$ cat config.mk
export PLATFORM = asap7
export DESIGN_NAME = branch_compare_pipe
export DESIGN_NICKNAME = d
export VERILOG_FILES = /design/src/rtl/cmp_pkg.sv /design/src/rtl/cmp_pipe_stage.sv /design/src/rtl/branch_compare_pipe.sv
export SDC_FILE = /design/constraint.sdc
export NUM_CORES = 1
export LEC_CHECK = 0
export ABC_AREA = 1
export ABC_CLOCK_PERIOD_IN_PS = 590
export CAP_MARGIN = 25
export CORE_MARGIN = 2
export CORE_UTILIZATION = 50
export CORNER = WC
export DETAILED_ROUTE_END_ITERATION = 12
export DONT_BUFFER_PORTS = 1
export PLACE_DENSITY = 0.68
export SYNTH_ARGS = -nofsm -noshare
export SYNTH_HDL_FRONTEND = slang
export SYNTH_SLANG_ARGS = --single-unit
$ cat constraint.sdc
# times in ps, capacitances in fF
create_clock -name clk -period 590 [get_ports clk]
set_clock_uncertainty 20 [all_clocks]
set_input_delay 59 -clock clk [delete_from_list [all_inputs] [get_ports clk]]
set_output_delay 59 -clock clk [all_outputs]
set_load 5 [all_outputs]
$ cat src/rtl/cmp_pkg.sv
// rtl/cmp_pkg.sv - relation encodings and helpers for the branch comparison pipeline
package cmp_pkg;

  localparam int CMP_OP_W = 4;

  typedef enum logic [CMP_OP_W-1:0] {
    CMP_EQ  = 4'd0,
    CMP_NE  = 4'd1,
    CMP_LT  = 4'd2,
    CMP_LE  = 4'd3,
    CMP_GT  = 4'd4,
    CMP_GE  = 4'd5,
    CMP_LTU = 4'd6,
    CMP_LEU = 4'd7,
    CMP_GTU = 4'd8,
    CMP_GEU = 4'd9
  } cmp_op_e;

  function automatic logic is_defined_op(input logic [CMP_OP_W-1:0] op);
    return op <= CMP_GEU;
  endfunction

endpackage

$ cat src/rtl/cmp_pipe_stage.sv
// rtl/cmp_pipe_stage.sv - one valid/payload register slice with upstream ready
module cmp_pipe_stage #(
  parameter int W = 1
) (
  input  logic         clk,
  input  logic         resetn_i,
  input  logic         flush_i,
  input  logic         up_valid_i,
  output logic         up_ready_o,
  input  logic [W-1:0] up_data_i,
  output logic         dn_valid_o,
  input  logic         dn_ready_i,
  output logic [W-1:0] dn_data_o
);

  logic         valid_q, valid_d;
  logic [W-1:0] data_q, data_d;

  assign up_ready_o = !valid_q || dn_ready_i;
  assign dn_valid_o = valid_q;
  assign dn_data_o  = data_q;

  // Payload only loads on a real accept so it stays stable under backpressure.
  always_comb begin
    valid_d = valid_q;
    data_d  = data_q;
    if (up_ready_o) valid_d = up_valid_i;
    if (up_valid_i && up_ready_o) data_d = up_data_i;
    if (flush_i) valid_d = 1'b0;
  end

  always_ff @(posedge clk) begin
    if (!resetn_i) begin
      valid_q <= 1'b0;
      data_q  <= '0;
    end else begin
      valid_q <= valid_d;
      data_q  <= data_d;
    end
  end

endmodule

$ cat src/rtl/branch_compare_pipe.sv
// rtl/branch_compare_pipe.sv - pipelined RISC-V branch/SLT comparator with tag, flush and taken counter
module branch_compare_pipe
  import cmp_pkg::*;
#(
  parameter int DATA_WIDTH  = 32,
  parameter int STAGES      = 2,
  parameter int TAG_WIDTH   = 5,
  parameter int COUNT_WIDTH = 16
) (
  input  logic                   clk,
  input  logic                   reset,
  input  logic                   flush,
  input  logic                   in_valid,
  output logic                   in_ready,
  input  logic [DATA_WIDTH-1:0]  inputA,
  input  logic [DATA_WIDTH-1:0]  inputB,
  input  logic [CMP_OP_W-1:0]    compSelect,
  input  logic [TAG_WIDTH-1:0]   in_tag,
  output logic                   out_valid,
  input  logic                   out_ready,
  output logic [DATA_WIDTH-1:0]  compOut,
  output logic [TAG_WIDTH-1:0]   out_tag,
  output logic                   out_err,
  output logic [COUNT_WIDTH-1:0] taken_count
);

  localparam int PW = TAG_WIDTH + 2;

  logic [DATA_WIDTH-1:0] a_s, b_s;
  logic                  eq, lt_u, lt_s, res, err;
  logic                  stg_valid [STAGES+1];
  logic                  stg_ready [STAGES+1];
  logic [PW-1:0]         stg_data  [STAGES+1];
  logic [COUNT_WIDTH-1:0] count_q, count_d;
  logic                  xfer;

  // Flipping the MSBs maps two's complement order onto unsigned order.
  assign a_s  = {~inputA[DATA_WIDTH-1], inputA[DATA_WIDTH-2:0]};
  assign b_s  = {~inputB[DATA_WIDTH-1], inputB[DATA_WIDTH-2:0]};
  assign eq   = inputA == inputB;
  assign lt_u = inputA < inputB;
  assign lt_s = a_s < b_s;
  assign err  = !is_defined_op(compSelect);

  always_comb begin
    res = 1'b0;
    case (compSelect)
      CMP_EQ:  res = eq;
      CMP_NE:  res = !eq;
      CMP_LT:  res = lt_s;
      CMP_LE:  res = lt_s || eq;
      CMP_GT:  res = !(lt_s || eq);
      CMP_GE:  res = !lt_s;
      CMP_LTU: res = lt_u;
      CMP_LEU: res = lt_u || eq;
      CMP_GTU: res = !(lt_u || eq);
      CMP_GEU: res = !lt_u;
      default: res = 1'b0;
    endcase
  end

  assign stg_valid[0]      = in_valid && in_ready;
  assign stg_data[0]       = {in_tag, err, res};
  assign stg_ready[STAGES] = out_ready;
  assign in_ready          = reset && !flush && stg_ready[0];

  for (genvar k = 0; k < STAGES; k++) begin : g_stage
    cmp_pipe_stage #(.W(PW)) u_stage (
      .clk        (clk),
      .resetn_i   (reset),
      .flush_i    (flush),
      .up_valid_i (stg_valid[k]),
      .up_ready_o (stg_ready[k]),
      .up_data_i  (stg_data[k]),
      .dn_valid_o (stg_valid[k+1]),
      .dn_ready_i (stg_ready[k+1]),
      .dn_data_o  (stg_data[k+1])
    );
  end

  assign out_valid = stg_valid[STAGES];
  assign out_tag   = stg_data[STAGES][PW-1:2];
  assign out_err   = stg_data[STAGES][1];
  assign compOut   = {{(DATA_WIDTH-1){1'b0}}, stg_data[STAGES][0]};
  assign xfer      = out_valid && out_ready;

  always_comb begin
    count_d = count_q;
    if (xfer && stg_data[STAGES][0] && !out_err && !(&count_q)) count_d = count_q + 1'b1;
  end

  always_ff @(posedge clk) begin
    if (!reset) count_q <= '0;
    else        count_q <= count_d;
  end

  assign taken_count = count_q;

endmodule

==> metrics.yaml, run 1 <==
status: "complete, no violations"
worst-setup-path-type: "flop to flop"
grt_pass1_vias: 3270
final-setup-viol-count: 0
cts.reportedPaths.clkPinSlew_ps: 46
endpoint: "taken_count[14]"
crit_chain: "NOR2x1 > AND4x2 > AOI211x1 > NAND3x2 > NOR2x2 > AND2x4 > NAND2x2 > OAI21x1 > AOI21x1"
fp-row-count: 36
die_x_um: 14.1
synthArstFlopShare_pct: 0
vias: 3322
layout_setup_ws_ps: 78.3
grt_overflow: 0
dp.final_hpwl_um: 868
cp_top_family: "simple AND/OR/NAND/NOR gates"
max_slew_margin_pct: 45.6
grt.total_usage_pct: 5.76
drt_iter0_drc: 25
switching_share_pct: 33.9
io_pins: 134
r2r_cells: 9
arrival_ps: 543
synthFlopType: "DFFHQNx1"
syn_avg_cell_area_sq_um: 0.102
reg2reg_to: "taken_count[14]"
p_switching_mw: 0.0432
grt_max_degree: 28
crit_path_max_fanout: 5
cts_tree: "built"
crit_start: "taken_count[7]"
whs_ps: 10.0
place_ws_ps: 78.7
wl_um: 943
fin_nets: 571
synth-seq-cells: 32
crit_buf_inv: 0
drive_gt1_share_pct: 21.7
ir_worst_vdd_mv: 1.33
synth_area_leaders: "DFFHQNx1, NAND2x1, NOR2x1, INVx1, BUFx2"
internal_power_mw: 0.0836
p_seq_share_pct: 41.3
die_y_um: 14.1
diodes: 0
synthTopCellsByCount: "INVx1, NAND2x1, BUFx2"
worstSkewPairLatency_ps: 74
globalplace.congestion: 0.528
r2r_slack_ps: 78
powerDensity_mw_per_mm2: 2460
synth.most_common_cell: "INVx1"
fillers: 568
yosysTopAreaCellShare_pct: 18.4
worst_pin_slew_ps: 174
cp.depth: 9
cts.sinks: 32
hold_path.class: "primary input to flop"
yosysWarnings: 1
power.clock.fraction_pct: 23.1
endpoint_kind: "flop"
fin_crit_sh_pct: 86.7
cts_root_buf: "BUFx2"
leakage_nw: 532
report.final.hold_viol_count: 0
grt_pass1_wl_mm: 1.51
drt-vias-per-instance: 5.88
period_needed_ps: 512
fp.coreArea_sq_um: 97.1
route.detailed.drc: 0
synth_top_area_cell: "DFFHQNx1"
worst_path_max_delay_cell: "DFFHQNx1"
max_freq_mhz: 1950
r2r_start: "taken_count[7]"
die-area_sq_um: 198
synth_compound_area_share_pct: 19.5
synthXorXnorAreaFrac_pct: 8.86
start_util_pct: 52.4
synth_fa_ha_area_share_pct: 0.774
htreeDepth: 2
syn_area_sq_um: 50.8
finalSetupTns_ps: 0
final_util_pct: 53.4
synth_cell_types: 38
clockBufferDepth: 2
port_buffers: 0
drv_slew: 0
synth-simple-area-share_pct: 34.8
multi_input_area_sq_um: 32.5
rsz0062_at_grt: "no"
synth_comb_area_leader: "simple AND/OR/NAND/NOR gates"
seq_area_sq_um: 9.33
first_pass_iters: 3
cts_buffers: 5
power_frac_comb_pct: 35.6
syn_inst: 497
ant_nets: 0
worstPathRequired_ps: 622
drv_cap: 0
crit_path_start_kind: "flop"
synthToLayoutAreaGrowth_pct: 1.98
post_drt_wl_per_cell_um: 1.67
cpPeakStageDelay_ps: 108
ys_seq_area_share_pct: 18.4
## kinds of logic (layout without fill, tap and decap cells)
| group | count (synthesis) | in the layout |
|---|---|---|
| buf+inv | 161 | 127 |
| flops | 32 | 32 |
| fa+ha+maj | 3 | 3 |
| compound gates | 87 | 87 |
| xor+xnor | 28 | 28 |
| other cells | 1 | 31 |
| simple gates | 185 | 185 |
## registers in the layout, indices dropped and copies added (netlist names)
signal                      count
taken_count                    16
g_stage.u_stage.dn_data_o      14
g_stage.u_stage.dn_valid_o      2
## power groups by stage
stage          logic (mW)  clock network, mW  registers [mW]
2_1_floorplan      0.0466                  0          0.0547
3_3_place_gp       0.0437                  0          0.0548
3_5_place_dp       0.0440                  0          0.0548
4_1_cts            0.0455             0.0306          0.0526
5_1_grt            0.0482             0.0320          0.0527
6_report           0.0453             0.0295          0.0526
## placed cells by master (no fill, tap or decap)
cell type and count:
NAND3x1 5, AND2x2 11, AND3x1 18, AOI21x1 24
NOR2x2 3, OR4x1 2, NAND2x2 3, XOR2x2 11
BUFx10 1, NOR3x1 4, OAI21x1 26, AOI22x1 1
XNOR2x1 1, AOI211x1 1, AND3x4 1, INVx8 1
AND4x1 3, AO21x1 12, AND2x4 1, INVx3 1
MAJx2 3, OAI22x1 3, OR3x1 3, OR2x2 1
XNOR2x2 16, AND4x2 1, OA21x2 4, OA211x2 16
NAND3x2 1, NOR2x1 50, BUFx2 18, AND3x2 1
TIELOx1 31, INVx1 93, INVx2 13, NAND2x1 77
DFFHQNx1 32
## how the worst min path moves through the flow
stage / startpoint / end / slack [ps] / cells after the start
after detailed placement: reset / taken_count[14] / 43 / 2
after global placement: reset / taken_count[14] / 42 / 2
after global routing: in_tag[4] / g_stage[0].u_stage.dn_data_o[6] / 1 / 2
after CTS: in_tag[4] / g_stage[0].u_stage.dn_data_o[6] / 6 / 2
final: in_tag[4] / g_stage[0].u_stage.dn_data_o[6] / 10 / 2
after floorplan: taken_count[15] / taken_count[15] / 61 / 1
## per-stage QoR
stage	area [sq um]	total power [mW]	instances
floorplan	52.2	0.101	527
global placement	50.5	0.0984	548
detailed placement	50.5	0.0988	548
CTS	51.8	0.129	565
global route	51.8	0.133	565
finish	51.8	0.127	565
## layer usage
| layer | vias to the layer above | global-route usage, % | wire length (um) |
|---|---|---|---|
| M1 | 1443 | - | - |
| M4 | 87 | 3.75 | 138 |
| M6 | 0 | 0 | 0 |
| M3 | 196 | 10.9 | 401 |
| M5 | 0 | 3.81 | 116 |
| M7 | - | 0 | 0 |
| M2 | 1596 | 10.1 | 286 |
## cell type report
| cell class | instances | share of cell area (%) |
|---|---|---|
| sequential | 32 | 18.0 |
| clock buffer | 7 | 1.24 |
| timing repair buffer | 12 | 1.69 |
| inverter | 108 | 9.73 |
| tap | 72 | 4.05 |
| tie | 31 | 2.62 |
| multi-input combinational | 303 | 62.7 |
## what timing repair did
item / CTS / global route
resized for setup: 0 / 0
endpoints found under the hold margin: 28 / 0
hold buffers: 10 / 0
setup buffers: 0 / 0
Power figures use the tool's default switching activity.
==> inputs of run 2 (changes only) <==
--- a/config.mk
+++ b/config.mk
@@ -16,4 +16,6 @@
 export PLACE_DENSITY = 0.68
 export SYNTH_ARGS = -nofsm -noshare
 export SYNTH_HDL_FRONTEND = slang
+export SYNTH_HIERARCHICAL = 1
+export SYNTH_MINIMUM_KEEP_SIZE = 0
 export SYNTH_SLANG_ARGS = --single-unit
==> run 2 against run 1 <==
  * Power increased by 1.6%
  * Core utilization rose by 1.2 points
  * Worst setup slack got worse by 9.1 ps
  * Final cell count is 5.8% higher
  * Clock power about the same
  * First-iteration DRC count rose by 16%
  * Fmax is 1.7% lower
  * Critical path depth up 3
  * Via count grew 4.8%
  * Critical path type unchanged
  * Sequential cell count did not move
==> metrics.yaml, run 2 <==
status: "complete, no violations"
seq_area_sq_um: 9.33
io_pins: 134
largest_reg_flops: 16
grt_pass1_vias: 3503
cts.sinks: 32
synth.most_common_cell: "INVx1"
wl_um: 976
synthXorXnorAreaFrac_pct: 9.53
fin_area_sq_um: 55.4
fin_crit_sh_pct: 88.3
m2_length_um: 282
die_x_um: 14.2
worstSkewPairLatency_ps: 78
synth_cell_types: 32
cts_root_buf: "BUFx2"
max_freq_mhz: 1920
yosysTopAreaCellShare_pct: 17.9
start_util_pct: 51.4
synthArstFlopShare_pct: 0
max_slew_margin_pct: 37.3
synth_area_leaders: "DFFHQNx1, OAI21x1, INVx1, NAND2x1, NOR2x1"
fp.coreArea_sq_um: 101
crit_path_start_kind: "flop"
whs_ps: 5.05
cts_setup_buffers: 0
synth_comb_area_leader: "simple AND/OR/NAND/NOR gates"
wl_m4_um: 156
route.detailed.drc: 0
cts_buffers: 5
final_common_cell: "INVx1"
final-setup-viol-count: 0
dp.final_hpwl_um: 881
die-area_sq_um: 202
grt_max_degree: 28
grt_pass1_wl_mm: 1.54
synthTopCellsByCount: "INVx1, NAND2x1, OAI21x1"
syn_inst: 496
hold_path.class: "primary input to flop"
synth-simple-area-share_pct: 33.7
fp-row-count: 37
cts_tree: "built"
worst_pin_slew_ps: 201
port_buffers: 0
yosysWarnings: 34
dr_wl_m3_um: 449
syn_avg_cell_area_sq_um: 0.105
place_area_sq_um: 53.3
ctsHoldBuffers: 16
cts.reportedPaths.clkPinSlew_ps: 49
globalplace.congestion: 0.568
drt_iter0_drc: 29
drive_gt1_share_pct: 26.0
endpoint_kind: "flop"
fin_nets: 601
ys_seq_area_share_pct: 17.9
powerDensity_mw_per_mm2: 2340
grt_overflow: 0
synth_fa_ha_area_share_pct: 1.01
post_drt_wl_per_cell_um: 1.63
ant_nets: 0
die_y_um: 14.2
worstPathRequired_ps: 650
drv_cap: 0
crit_path_max_fanout: 18
drv_slew: 0
synth-seq-cells: 32
syn_area_sq_um: 52.2
finalPower_mw: 0.129
synth_compound_area_share_pct: 21.8
report.final.hold_viol_count: 0
rsz0062_at_grt: "no"
grt.total_usage_pct: 5.85
drt-vias-per-instance: 5.82
synthFlopType: "DFFHQNx1"
final_cell_mix: "INVx1, NAND2x1, OAI21x1, NOR2x1, DFFHQNx1"
multi_input_area_sq_um: 34.4
fillers: 597
period_needed_ps: 521
vias: 3482
htreeDepth: 2
diodes: 0
final_util_pct: 54.6
leakage_nw: 605
synthToLayoutAreaGrowth_pct: 6.15
worst-setup-path-type: "flop to flop"
arrival_ps: 581
first_pass_iters: 3
ir_worst_vdd_mv: 1.16
finalSetupTns_ps: 0
clockBufferDepth: 2
synth_top_area_cell: "DFFHQNx1"
==> run 2: cell count changes after synthesis, sizes merged, moves of 5 or more <==
cell	before	now
AND2	12	28
AND3	20	9
AO21	12	3
BUF	53	37
INV	108	118
NAND2	80	55
NOR2	53	67
OA21	4	9
OA211	16	0
OAI21	26	51
XNOR2	17	11
XOR2	11	20
==> run 2: worst paths after layout <==
path / start / end / slack (ps) / cells after the start
max: taken_count[2] / taken_count[12] / 69 / 12
min reg2reg: taken_count[10] / taken_count[10] / 58 / 1
min: reset / taken_count[8] / 5 / 3
max reg2reg: taken_count[2] / taken_count[12] / 69 / 12
==> run 2: cells by family after synthesis <==
| family | after synthesis |
|---|---|
| AOI/OAI and AO/OA | 97 |
| and+or+nand+nor | 176 |
| DFF | 32 |
| xor gates and xnor gates | 31 |
| buffers and inverters | 155 |
| other | 1 |
| adders and majority gates | 4 |
==> run 2: per-layer routing <==
metal  part of all wire [%]  GRT usage, %  up-vias
M7                        0             0        -
M6                        0             0        0
M5                      9.0          2.74        0
M4                       16          4.61       76
M3                       46          11.8      215
M2                       29          9.61     1701
M1                        -             -     1490
==> run 2: report_power, final <==
| group | internal (mW) | switching (mW) |
|---|---|---|
| sequential | 0.0514 | 0.000498 |
| clock | 0.0121 | 0.0173 |
| combinational | 0.0199 | 0.0277 |
==> run 2: stage by stage <==
step	cells	worst slack (ps)
after floorplan	526	55.7
after CTS	596	67.9
after detailed placement	572	62.8
after global routing	598	46.7
after global placement	572	68.6
final	598	69.3
==> run 2: worst max-delay path, cell delays in order, from the launching register on <==
cell and delay [ps]:
DFFHQNx1 100, INVx2 43, AND3x2 56, AND3x2 49, AND2x4 34, NAND2x2 22
NOR2x2 25, NAND2x2 18, OAI21x1 23, BUFx6f 48, INVx2 36, NAND2x1 27
AOI21x1 17
==> run 2: cell type report <==
class                   count  share of cell area, %
multi-input cells         308                   62.2
flip-flops and latches     32                   16.9
inverters                 118                   9.58
well taps                  74                   3.90
repair buffers             27                   3.82
tie cells                  31                   2.45
clock buffers               7                   1.08
clock inverters             1                  0.132
